`config.mk`:
```
export PLATFORM = ihp-sg13g2
export DESIGN_NAME = bus_condition_monitor
export DESIGN_NICKNAME = d
export VERILOG_FILES = /design/src/rtl/controller_pkg.sv /design/src/rtl/bus_timer.sv /design/src/rtl/bus_condition_monitor.sv
export SDC_FILE = /design/constraint.sdc
export NUM_CORES = 1
export LEC_CHECK = 0
export BUFFER_PORTS_ARGS = -buffer_cell sg13g2_buf_4
export CORE_AREA = 24 24 116 128
export CTS_CLUSTER_SIZE = 5
export DETAILED_ROUTE_END_ITERATION = 16
export DIE_AREA = 0 0 140 152
export GPL_TIMING_DRIVEN = 1
export PLACE_DENSITY = 0.81
export SYNTH_ARGS = -nofsm -noshare
export SYNTH_HDL_FRONTEND = slang
export SYNTH_SLANG_ARGS = --single-unit
```
`constraint.sdc`:
```
create_clock -name clk_i -period 1.6 [get_ports clk_i]
set_clock_uncertainty 0.2 [all_clocks]
set_input_delay 0.32 -clock clk_i [delete_from_list [all_inputs] [get_ports clk_i]]
set_output_delay 0.32 -clock clk_i [all_outputs]
set_load 0.02 [all_outputs]
```
`src/rtl/controller_pkg.sv`:
```
// Shared types and widths for the bus controller: bus state encoding and the
// width of the high-time counter and the t_bus_* threshold fields.
package controller_pkg;

    localparam int BusCntWidth = 20;

    typedef enum logic {
        BusIdle = 1'b0,
        BusBusy = 1'b1
    } bus_state_e;

endpackage

```
`src/rtl/bus_timer.sv`:
```
// Saturating up-counter for bus high time; clear has priority over increment.
import controller_pkg::*;

module bus_timer #(
    parameter int CntWidth = BusCntWidth
) (
    input  logic                clk_i,
    input  logic                rst_i,
    input  logic                clear_i,
    input  logic                inc_i,
    output logic [CntWidth-1:0] cnt_o
);

    always_ff @(posedge clk_i or posedge rst_i) begin
        if (rst_i) begin
            cnt_o <= '0;
        end else if (clear_i) begin
            cnt_o <= '0;
        end else if (inc_i && (cnt_o != '1)) begin
            cnt_o <= cnt_o + CntWidth'(1);
        end
    end

endmodule

```
`src/rtl/bus_condition_monitor.sv`:
```
// Watches synchronized SCL/SDA for START/repeated START/STOP, tracks bus busy
// and times continuous bus-high against Bus Free/Available/Idle thresholds.
import controller_pkg::*;

module bus_condition_monitor #(
    parameter int CntWidth = BusCntWidth
) (
    input  logic                clk_i,
    input  logic                rst_i,
    input  logic                enable_i,
    input  logic                scl_i,
    input  logic                sda_i,
    input  logic [CntWidth-1:0] t_bus_free_i,
    input  logic [CntWidth-1:0] t_bus_available_i,
    input  logic [CntWidth-1:0] t_bus_idle_i,
    output logic                start_det_o,
    output logic                rstart_det_o,
    output logic                stop_det_o,
    output logic                bus_busy_o,
    output logic                bus_free_o,
    output logic                bus_available_o,
    output logic                bus_idle_o,
    output logic [CntWidth-1:0] high_cnt_o
);

    logic       scl_q;
    logic       sda_q;
    logic       start_cond;
    logic       stop_cond;
    logic       cnt_clear;
    bus_state_e state_q;
    bus_state_e state_d;

    logic [CntWidth-1:0] teff_free;
    logic [CntWidth-1:0] teff_available;
    logic [CntWidth-1:0] teff_idle;

    // Line samples run even when disabled so re-enabling never sees a stale edge.
    always_ff @(posedge clk_i or posedge rst_i) begin
        if (rst_i) begin
            scl_q <= 1'b1;
            sda_q <= 1'b1;
        end else begin
            scl_q <= scl_i;
            sda_q <= sda_i;
        end
    end

    assign start_cond = scl_q & scl_i & sda_q & ~sda_i;
    assign stop_cond  = scl_q & scl_i & ~sda_q & sda_i;

    always_ff @(posedge clk_i or posedge rst_i) begin
        if (rst_i) begin
            state_q <= BusIdle;
        end else begin
            state_q <= state_d;
        end
    end

    always_comb begin
        state_d = state_q;
        if (!enable_i) begin
            state_d = BusIdle;
        end else begin
            unique case (state_q)
                BusIdle: if (start_cond) state_d = BusBusy;
                BusBusy: if (stop_cond)  state_d = BusIdle;
                default: state_d = BusIdle;
            endcase
        end
    end

    always_ff @(posedge clk_i or posedge rst_i) begin
        if (rst_i) begin
            start_det_o  <= 1'b0;
            rstart_det_o <= 1'b0;
            stop_det_o   <= 1'b0;
        end else begin
            start_det_o  <= enable_i & start_cond & (state_q == BusIdle);
            rstart_det_o <= enable_i & start_cond & (state_q == BusBusy);
            stop_det_o   <= enable_i & stop_cond;
        end
    end

    assign bus_busy_o = (state_q == BusBusy);

    // The sample that completes a STOP already counts as the first high cycle.
    assign cnt_clear = ~enable_i | ~scl_i | ~sda_i | (state_d == BusBusy);

    bus_timer #(
        .CntWidth (CntWidth)
    ) u_bus_timer (
        .clk_i   (clk_i),
        .rst_i   (rst_i),
        .clear_i (cnt_clear),
        .inc_i   (1'b1),
        .cnt_o   (high_cnt_o)
    );

    // A zero threshold behaves as one so no flag can be set straight out of reset.
    assign teff_free      = (t_bus_free_i == '0)      ? CntWidth'(1) : t_bus_free_i;
    assign teff_available = (t_bus_available_i == '0) ? CntWidth'(1) : t_bus_available_i;
    assign teff_idle      = (t_bus_idle_i == '0)      ? CntWidth'(1) : t_bus_idle_i;

    assign bus_free_o      = enable_i & ~bus_busy_o & (high_cnt_o >= teff_free);
    assign bus_available_o = enable_i & ~bus_busy_o & (high_cnt_o >= teff_available);
    assign bus_idle_o      = enable_i & ~bus_busy_o & (high_cnt_o >= teff_idle);

endmodule

```
### Yosys cells after proc, flatten, opt, wreduce, memory -nomap -nowiden

Cells that the tools add are included.

* output and inout bits: 27
* word-level logic and storage cells: 46
* input bits: 65
* bits in registers: 26

* reductions and logical operators: 4
* mux-type cells: 9
* $add $sub $neg: 1
* equal/unequal tests: 1
* magnitude comparators: 3
* bitwise operators: 21

Operators with widths (count)
* $mux W20: 5
* $ge A20 B20 Y1: 3
* $logic_not A20 Y1: 3
* $add A20 B1 Y20 const B: 1
* $ne A20 B20 Y1 const B: 1
* $and A1 B1 Y1: 13
* $not A1 Y1: 5
* $mux W1: 3
* $or A1 B1 Y1: 3
* $pmux W1 S2: 1
* $reduce_bool A2 Y1: 1

### Longest topological paths before layout

Gate-level depths: netlist (run 1).

* depth in word-level cells: 8
* mapped depth: 7
* depth with buffers taken out: 6

### Hierarchy

A second synthesis (run 1) with hierarchy kept.

* cell total of the unflattened synthesis: 392
* area, all modules: 4923.9 um2

By module, submodules not included
* bus_condition_monitor: instances 1, cells an instance 269, area each 2924.4 um2
* bus_timer: instances 1, cells an instance 123, area each 1999.5 um2

### Worst setup path before layout (run 1)

OpenSTA, ideal clock, no wires.

* kind: register to output
* start: register u_bus_timer.cnt_o[3]
* end: output port bus_free_o
* stages on the path, launching flop included: 8
* data required time: 1.080 ns
* path slack: -0.008 ns
* arrival: 1.088 ns
* buffers on the path: 1
* cell sequence: dfrbpq_1 buf_1 nor2b_1 nor4_1 nand4_1 nand3_1 nand4_1 a21o_1

* cells in the longest elaborated chain, start to end: 2

Ends and longest elaborated chain
* start: declaration: line bus_timer.sv:11 `output logic [CntWidth-1:0] cnt_o`
* start signal: assignment: line bus_timer.sv:20 `cnt_o <= cnt_o + CntWidth'(1);`
* $ge A20 B20 Y1: line bus_condition_monitor.sv:105 `assign bus_free_o = enable_i & ~bus_busy_o & (high_cnt_o >= teff_free);`
* $and A1 B1 Y1: line bus_condition_monitor.sv:105
* end: declaration: line bus_condition_monitor.sv:20 `output logic bus_free_o,`

No other way between the ends.

### Worst setup path in the final report (run 1)

* start: input port t_bus_free_i[17]
* end: output port bus_free_o

* cells in the longest elaborated chain, start to end: 4

Ends and longest elaborated chain
* start: declaration: line bus_condition_monitor.sv:13 `input logic [CntWidth-1:0] t_bus_free_i,`
* $logic_not A20 Y1: line bus_condition_monitor.sv:101 `assign teff_free = (t_bus_free_i == '0) ? CntWidth'(1) : t_bus_free_i;`
* $mux W20 *: line bus_condition_monitor.sv:101
* $ge A20 B20 Y1 *: line bus_condition_monitor.sv:105
* $and A1 B1 Y1 *: line bus_condition_monitor.sv:105

Every way passes the cells marked *; elsewhere a longest branch is shown, timed or not.

==> results.cfg, run 1 <==
[floorplan]
start_util_pct = 54.8
core_area_sq_um = 9010
dieArea_sq_um = 21300
die_h_um = 152
boundaryPins = 92
tap_cells = 0
die_w_um = 140
row_count = 26

[setup_path]
worstPathRequired_ps = 1080
critPathCaptureType = output port
start_kind = input port
path_class = in -> out
worstPathArrival_ps = 1330
crit_path_max_fanout = 2

[final_layout]
instances_no_fill = 608
final_cell_mix = 104 x buf_1, 98 x buf_4, 48 x nand2b_1, 37 x nor2b_1, 28 x inv_1
drive_gt1_share_pct = 28.3
insertedDiodeCount = 0
nets = 673
areaGrowthSynthToFinish_pct = 49.9
post-route-util_pct = 82.1
mostFrequentLayoutCell = buf_1
design_area_sq_um = 7400

[run_status]
status = finished, violations left
violations = setup timing

[pwr]
switching_power_w = 0.000259
peakVddDrop_mv = 2.30
swShare_pct = 18.3
p_clk_share_pct = 18.4
power_frac_comb_pct = 19.0
internal_power_w = 0.00115
power_leakage_nw = 164
power_density_nw_per_um2 = 191
seqPwrFrac_pct = 62.7

[placed_design]
gp_congestion = 0.549
numPortBuffers = 91
placed_area_sq_um = 6900
hpwlAfterDp_mm = 13.2
placedCellCount = 585

[routing]
drtIter0Drc = 378
wire_per_inst_um = 26.2
first_pass_iters = 5
vias = 3768
drt_wl_total_mm = 15.9
ant_nets = 0
routed_via_density = 6.20
drcViolationCount = 0

[clock_network]
htreeDepth = 2
ctsHoldBuffers = 0
clk_latency_ps = 200
cts-root-buf = buf_4
cts_tree = built
clkTransAtPathRegs_ps = 50
numCtsBuffers = 5
cts_buffer_depth = 2
cts_sinks = 26

[global_routing]
grt_pass1_wl_mm = 23.6
track_usage_pct = 9.82
grt_max_degree = 9
antenna_found_initial = 0
grt_overflow_total = 0
grt_pass1_vias = 3514

[yosys]
postSynthCellCount = 394
synth_top_area_share_pct = 25.8
synth_area_sq_um = 4940
yosys_register_bits = 26
seq_area_frac_synth_pct = 25.8
synth.avg_cell_area_sq_um = 12.5
yosys_warnings = 1
synth_nets = 459
synth_cell_type_count = 34
yosys.area.top_type = dfrbpq_1
synth_ff_type = dfrbpq_1
synth_area_leaders = dfrbpq_1 26%, nand2b_1 8.8%, nor2b_1 7.4%

[timing]
min_period_over_period_pct = 116
max_freq_mhz = 541
worst_pin_slew_ps = 232
setup_tns_ps = -732
maxSlewHeadroom_pct = 90.7
setup_viol = 7
final_max_slew_viol_count = 0
rsz0062_at_grt = true
hold_slack_ps = 52.9
setup_slack_ps = -249
hold_viol = 0
finalCriticalPeriod_ps = 1850
drv_fanout = 0

[min_path]
hp-class = in -> reg

[job]
cap_violations = 0
## Yosys cell counts, types with 11 or more instances
cell type	count
a21oi_1	22
dfrbpq_1	26
inv_1	27
nand2_1	21
nand2b_1	48
nand3_1	19
nand4_1	18
nor2_1	23
nor2b_1	40
nor3_1	13
nor4_1	22
o21ai_1	24
xnor2_1	14
xor2_1	11
## through the flow
step	setup slack, ps	power (W)
2_1_floorplan	23.6	0.000983
3_3_place_gp	-270	0.00114
3_5_place_dp	-298	0.00115
4_1_cts	-219	0.00141
5_1_grt	-301	0.00147
6_report	-249	0.00141
## sequential cells by signal, indices dropped and copies added, names as in the netlist
| register | cells |
|---|---|
| u_bus_timer.cnt_o | 20 |
| bus_busy_o | 1 |
| rstart_det_o | 1 |
| scl_q | 1 |
| sda_q | 1 |
| start_det_o | 1 |
| stop_det_o | 1 |
## final timing paths
check | from | endpoint | slack, ps | depth (start not counted)
worst max register to register | u_bus_timer.cnt_o[10] | u_bus_timer.cnt_o[10] | -50 | 9
worst max-delay path | t_bus_free_i[17] | bus_free_o | -250 | 9
min in group asynchronous | rst_i | scl_q | 210 | 2
worst min register to register | sda_q | stop_det_o | 100 | 2
max in group asynchronous | rst_i | u_bus_timer.cnt_o[9] | 690 | 3
worst min-delay path | scl_i | scl_q | 50 | 2
## power by group through the flow
stage	clock network (W)	registers, W	logic [W]
after floorplan	0	0.000897	0.0000856
after global placement	0	0.000896	0.000247
after detailed placement	0	0.000896	0.000255
after CTS	0.000266	0.000886	0.000262
after global routing	0.000293	0.000886	0.000290
final	0.000260	0.000886	0.000268
## cell type report
class                   count  area, sq um
inverters                  27          149
flip-flops and latches     26         1310
repair buffers            228         2530
clock buffers               5         72.6
clock inverters             2         10.9
fillers                   378         1610
multi-input cells         320         3330
## what timing repair did
action	in CTS	in global routing
pin swaps	15	15
endpoints found under the setup margin	9	17
setup buffers	5	13
gates resized for setup	30	32
## routing by layer
layer / vias to the layer above / track usage, % / wire length, um
Metal5: - / 0 / 19
Metal4: 3 / 0.595 / 1620
Metal3: 250 / 13.5 / 6030
Metal2: 1690 / 26.8 / 8240
Metal1: 1825 / - / -
## worst max-delay path, cell delays in order
cell and delay (ps):
buf_4 60, nor4_2 140, buf_2 110, and3_1 110, nand4_1 110, nand3_1 80, nand4_1 170, a21o_1 150
buf_4 90
## cells by family (layout without fill, tap and decap cells)
family,after synthesis,after routing,synth area share [%]
and+or+nand+nor,230,230,43.6
AOI/OAI and AO/OA,63,63,13.1
buffers and inverters,48,262,9.45
DFF,26,26,25.8
xor gates and xnor gates,25,25,7.35
muxes,2,2,0.735
Note: power is estimated with default switching activity, not from simulation.
==> run 2, diff against run 1 <==
--- a/config.mk
+++ b/config.mk
@@ -7,6 +7,7 @@
 export LEC_CHECK = 0
 export BUFFER_PORTS_ARGS = -buffer_cell sg13g2_buf_4
 export CORE_AREA = 24 24 116 128
+export CTS_BUF_LIST = sg13g2_buf_8 sg13g2_buf_16
 export CTS_CLUSTER_SIZE = 5
 export DETAILED_ROUTE_END_ITERATION = 16
 export DIE_AREA = 0 0 140 152
==> run 2 against run 1 <==
The run still ends with setup timing unresolved; clock-buffer cell count did not move; non-clock buffer count rose by 5; design area rose by 0.74%; global-route usage rose by 0.080 points; critical path depth did not move; worst setup slack improved by 6.3 ps; hold slack improved by 46 ps; sequential share of layout area fell by 0.25 points; cell count rose by 0.82%; combinational power rose by 2%; first-iteration DRC count rose by 8.2%; critical endpoint unchanged; largest cell class unchanged.
==> results.cfg, run 2 (synthesis gave the netlist of run 1 again) <==
[global_routing]
antenna_found_initial = 0
grt_max_degree = 9
grt_pass1_vias = 3506
track_usage_pct = 9.90
grt_pass1_wl_mm = 23.8
grt_overflow_total = 0

[final_layout]
mostFrequentLayoutCell = buf_1
nets = 678
final.fill_count = 369
insertedDiodeCount = 0
areaGrowthSynthToFinish_pct = 51.0
drive_gt1_share_pct = 27.6
final_cell_mix = 111 x buf_1, 94 x buf_4, 48 x nand2b_1, 36 x nor2b_1, 29 x inv_1
top_register = u_bus_timer.cnt_o
largest_reg_flops = 20

[routing]
first_pass_iters = 5
vias = 3845
route.metal4.wl_mm = 1.77
drtIter0Drc = 409
metal2_length_mm = 8.36
routed_via_density = 6.27
metal3WireLength_mm = 6.00
drcViolationCount = 0
drt_wl_total_mm = 16.2
wire_per_inst_um = 26.4
ant_nets = 0

[setup_path]
crit_path_max_fanout = 2
path_class = in -> out
critPathMaxStageDelay_ps = 150
worstPathRequired_ps = 1080
r2r_cells = 8
r2r-start = u_bus_timer.cnt_o[3]
critPathCaptureType = output port
path_cells = buf_4 > nor4_2 > buf_2 > and3_1 > nand4_1 > nand3_1 > nand4_1 > a21o_1 > buf_4
cp_slowest_cell = nand4_1
start_kind = input port
worstReg2RegEnd = u_bus_timer.cnt_o[13]
r2r_setup_slack_ps = -30
worstPathArrival_ps = 1320

[clock_network]
htreeDepth = 2
cts_tree = built
clk_latency_ps = 150
ctsHoldBuffers = 0
cts_sinks = 26
cts-root-buf = buf_8
clkTransAtPathRegs_ps = 30
numCtsBuffers = 5
cts_buffer_depth = 2

[timing]
finalCriticalPeriod_ps = 1840
setup_viol = 4
rsz0062_at_grt = true
setup_slack_ps = -243
drv_fanout = 0
maxSlewHeadroom_pct = 90.8
worst_pin_slew_ps = 231
max_freq_mhz = 543
hold_viol = 0
final_max_slew_viol_count = 0
min_period_over_period_pct = 115
setup_tns_ps = -544

[placed_design]
numPortBuffers = 91
post-place-ws_ps = -298
gp_congestion = 0.549
hpwlAfterDp_mm = 13.2

[min_path]
hp-class = reg -> reg
holdPathEnd = stop_det_o
whs_path_depth = 1
hp-start = scl_q

[floorplan]
row_count = 26
core_area_sq_um = 9010
boundaryPins = 92
die_w_um = 140
start_util_pct = 54.8
die_h_um = 152
dieArea_sq_um = 21300
tap_cells = 0

[pwr]
power_density_nw_per_um2 = 209
peakVddDrop_mv = 3.63
power_leakage_nw = 162

[run_status]
status = finished, violations left
violations = setup timing

[job]
cap_violations = 0
run 2: per-layer routing:
metal	up-vias	GRT usage (%)	part of all wire (%)
Metal1	1835	-	-
Metal2	1722	27.4	52
Metal3	279	13.4	37
Metal4	9	0.468	11
Metal5	-	0	0.44
run 2: stage by stage:
stage	utilization [%]	hold WS [ps]	power, W	cells	area [sq um]
detailed placement	76.5	85.4	0.00115	585	6900
global placement	76.5	69.1	0.00114	585	6900
global route	82.7	104	0.00161	613	7460
floorplan	-	57.9	0.000983	394	4940
finish	82.7	99.2	0.00156	613	7460
CTS	80.5	98.7	0.00155	601	7250
run 2: cell type report:
type | instances | area, sq um | share of cell area, %
multi-input cells | 320 | 3370 | 45.2
inverters | 27 | 147 | 1.97
clock buffers | 5 | 118 | 1.58
repair buffers | 233 | 2510 | 33.7
clock inverters | 2 | 10.9 | 0.146
flip-flops and latches | 26 | 1300 | 17.4
run 2: power breakdown:
group,switching [W],total [W],internal [W]
Sequential,0.00000426,0.000890,0.000886
Combinational,0.000118,0.000273,0.000155
Clock,0.000159,0.000394,0.000235
Total,0.000281,0.00156,0.00128
run 2: repair_timing:
item / 4_1_cts / 5_1_grt
cloned: 0 / 0
gates resized for setup: 27 / 26
setup buffers: 9 / 12
pin swaps: 13 / 22
setup endpoints to repair: 9 / 20
run 2: how the worst max path moves through the flow:
stage                                     start         endpoint  slack [ps]  cells past startpoint
after floorplan           u_bus_timer.cnt_o[18]  bus_available_o          20                      7
after global placement          t_bus_free_i[7]       bus_free_o        -270                      9
after detailed placement        t_bus_free_i[7]       bus_free_o        -300                      9
after CTS                      t_bus_free_i[17]       bus_free_o        -220                      9
after global routing       u_bus_timer.cnt_o[7]       bus_free_o        -290                      8
final                          t_bus_free_i[17]       bus_free_o        -240                      9
run 2: worst max-delay path, delay by kind of cell:
| kind | cells | cell delay (ps) |
|---|---|---|
| AND/OR/NAND/NOR | 5 | 590 |
| buffers and inverters | 3 | 260 |
| AO/OA/AOI/OAI | 1 | 150 |
==> run 3, diff against run 2 <==
--- a/config.mk
+++ b/config.mk
@@ -6,13 +6,14 @@
 export NUM_CORES = 1
 export LEC_CHECK = 0
 export BUFFER_PORTS_ARGS = -buffer_cell sg13g2_buf_4
-export CORE_AREA = 24 24 116 128
+export CORE_AREA = 24 24 103 144
 export CTS_BUF_LIST = sg13g2_buf_8 sg13g2_buf_16
 export CTS_CLUSTER_SIZE = 5
 export DETAILED_ROUTE_END_ITERATION = 16
-export DIE_AREA = 0 0 140 152
+export DIE_AREA = 0 0 127 168
 export GPL_TIMING_DRIVEN = 1
-export PLACE_DENSITY = 0.81
+export PLACE_DENSITY = 0.82
 export SYNTH_ARGS = -nofsm -noshare
 export SYNTH_HDL_FRONTEND = slang
+export SYNTH_HIERARCHICAL = 1
 export SYNTH_SLANG_ARGS = --single-unit
==> constraint.sdc (replaced) <==
create_clock -name clk_i -period 1.6 [get_ports clk_i]
set_clock_uncertainty 0.2 [all_clocks]
set_input_delay 0.32 -clock clk_i [delete_from_list [all_inputs] [get_ports clk_i]]
set_output_delay 0.32 -clock clk_i [all_outputs]
set_load 0.01 [all_outputs]
==> run 3 against run 2 <==
Synthesized cell count down 0.51%; design area up 3.2%; via count up 3.8%; wire length up 0.60%; hold slack worse by 18 ps; non-clock buffer count up 5; largest power group unchanged; the run still ends with setup timing unresolved; fmax down 5.8%.
==> results.cfg, run 3 <==
[run_status]
status = finished, violations left
violations = setup timing

[final_layout]
design_area_sq_um = 7700
mostFrequentLayoutCell = buf_1
nets = 698
drive_gt1_share_pct = 23.5
insertedDiodeCount = 0
instances_no_fill = 633
final_cell_mix = 131 x buf_1, 88 x buf_4, 44 x inv_1, 37 x o21ai_1
post-route-util_pct = 83.4
areaGrowthSynthToFinish_pct = 56.3
layout.area.seq_sq_um = 1280
multi_input_area_sq_um = 3460
largest_reg_flops = 20
final.fill_count = 370
top_register = u_bus_timer/cnt_o

[global_routing]
grt_max_degree = 9
grt_pass1_wl_mm = 23.8
grt_overflow_total = 0
antenna_found_initial = 0
track_usage_pct = 9.90
grt_pass1_vias = 3519

[job]
cap_violations = 0

[setup_path]
path_class = in -> out
crit_path_max_fanout = 2
cp_num_buf_inv = 2
crit_family = simple AND/OR/NAND/NOR gates
start_kind = input port
critPathMaxStageDelay_ps = 170
worstPathArrival_ps = 1440
cp_slowest_cell = nor4_2
path_cells = buf_16 > nor4_2 > nand4_1 > nor4_2 > o21ai_1 > a221oi_1 > or4_1 > a221oi_1 > buf_4
worstPathRequired_ps = 1080
critPathCaptureType = output port

[placed_design]
gp_congestion = 0.589
placed_area_sq_um = 7170
hpwlAfterDp_mm = 13.0
placedCellCount = 616
numPortBuffers = 91

[routing]
wire_per_inst_um = 25.8
ant_nets = 0
drt_wl_total_mm = 16.3
drtIter0Drc = 360
routed_via_density = 6.30
first_pass_iters = 5
drcViolationCount = 0
vias = 3991

[min_path]
hp-class = reg -> reg

[pwr]
power.total_w = 0.00156
power_leakage_nw = 159
power_frac_comb_pct = 18.4
seqPwrFrac_pct = 56.8
internal_power_w = 0.00128
peakVddDrop_mv = 4.03
p_clk_share_pct = 24.8
switching_power_w = 0.000281
power_density_nw_per_um2 = 203
swShare_pct = 18.0

[floorplan]
core_area_sq_um = 9220
start_util_pct = 53.4
die_w_um = 127
tap_cells = 0
boundaryPins = 92
dieArea_sq_um = 21300
row_count = 31
die_h_um = 168

[timing]
maxSlewHeadroom_pct = 91.1
drv_fanout = 0
max_freq_mhz = 511
setup_slack_ps = -356
hold_slack_ps = 81.6
finalCriticalPeriod_ps = 1960
rsz0062_at_grt = true
worst_pin_slew_ps = 223
hold_viol = 0
final_max_slew_viol_count = 0
min_period_over_period_pct = 122
setup_viol = 3

[clock_network]
cts_buffer_depth = 2
numCtsBuffers = 5
cts-root-buf = buf_8
clkTransAtPathRegs_ps = 30
clk_latency_ps = 150
htreeDepth = 2
cts_tree = built
cts_sinks = 26

[yosys]
yosysMostFrequentCell = inv_1
synth_ff_type = dfrbpq_1
postSynthCellCount = 392
synth.avg_cell_area_sq_um = 12.6
seq_area_frac_synth_pct = 25.9
yosys.area.top_type = dfrbpq_1
yosys_warnings = 4
synthTopCellsByCount = 42 x inv_1, 37 x o21ai_1, 29 x nand2b_1, 29 x nor2_1, 28 x a21oi_1
yosys_register_bits = 26
synth_top_area_share_pct = 25.9
synth_cell_type_count = 35
synth_area_leaders = dfrbpq_1 26%, o21ai_1 6.8%, nand2b_1 5.3%
synth_area_sq_um = 4920
## run 3: cell types whose count changed in the layout (fill, tap and decap cells not counted), moves of 9 or more
| cell | delta |
|---|---|
| buf_1 | +20 |
| buf_2 | -9 |
| inv_1 | +15 |
| nand2b_1 | -19 |
| nor2b_1 | -19 |
| nor4_2 | +11 |
| o21ai_1 | +13 |
## run 3: final cells by class
| cell class | count | area share [%] |
|---|---|---|
| Tie cell | 5 | 0.471 |
| Clock buffer | 5 | 1.53 |
| Timing Repair Buffer | 238 | 33.2 |
| Multi-Input combinational cell | 314 | 44.9 |
| Clock inverter | 2 | 0.141 |
| Inverter | 43 | 3.06 |
| Sequential cell | 26 | 16.7 |
## run 3: path summary, 6_finish.rpt
check                                      start               endpoint  slack, ps  depth (start not counted)
min                                        sda_q            start_det_o         80                          1
max reg2reg                u_bus_timer/cnt_o[12]  u_bus_timer/cnt_o[19]         30                          8
min reg2reg                                sda_q            start_det_o         80                          1
max in group asynchronous                  rst_i   u_bus_timer/cnt_o[7]        500                          4
max                             t_bus_idle_i[15]             bus_idle_o       -360                          9
min in group asynchronous                  rst_i           rstart_det_o        310                          2
## run 3: repair_timing
| item | CTS | global route |
|---|---|---|
| resized for setup | 17 | 25 |
| setup endpoints to repair | 15 | 23 |
| setup buffers | 1 | 10 |
| pin swaps | 10 | 16 |
| hold buffers | 0 | 0 |
## run 3: power by group through the flow
| stage | Clock [W] | Combinational [W] | Sequential [W] |
|---|---|---|---|
| 6_report | 0.000388 | 0.000288 | 0.000888 |
| 5_1_grt | 0.000414 | 0.000308 | 0.000887 |
| 4_1_cts | 0.000389 | 0.000276 | 0.000887 |
| 3_5_place_dp | 0 | 0.000258 | 0.000894 |
| 3_3_place_gp | 0 | 0.000250 | 0.000894 |
| 2_1_floorplan | 0 | 0.0000803 | 0.000896 |
## run 3: cell families (layout without fill, tap and decap cells)
group | Yosys count | count (layout) | synth area share (%)
buffers and inverters | 51 | 288 | 7.37
other | 1 | 5 | 0.147
AO/OA/AOI/OAI | 93 | 93 | 19.3
AND/OR/NAND/NOR | 190 | 190 | 37.9
flip-flops | 26 | 26 | 25.9
multiplexers | 4 | 4 | 1.47
XOR/XNOR | 27 | 27 | 7.96
## run 3: per-layer routing
layer / wire, um / track usage, %
Metal2: 8910 / 28.8
Metal3: 5630 / 11.8
Metal4: 1760 / 0.994
Metal5: 0 / 0
## run 3: worst reg2reg max path, stage by stage (launching register included)
cell and delay, ps:
dfrbpq_2 220, buf_1 110, buf_2 120, nand4_1 140, buf_2 140, or3_1 160, buf_1 90, or4_1 200
a21oi_1 80
## run 3: metrics by stage
stage / worst slack (ps) / TNS [ps]
3_5_place_dp: -401 / -1440
3_3_place_gp: -345 / -996
4_1_cts: -338 / -889
6_report: -356 / -894
5_1_grt: -424 / -1250
2_1_floorplan: 1.89 / 0
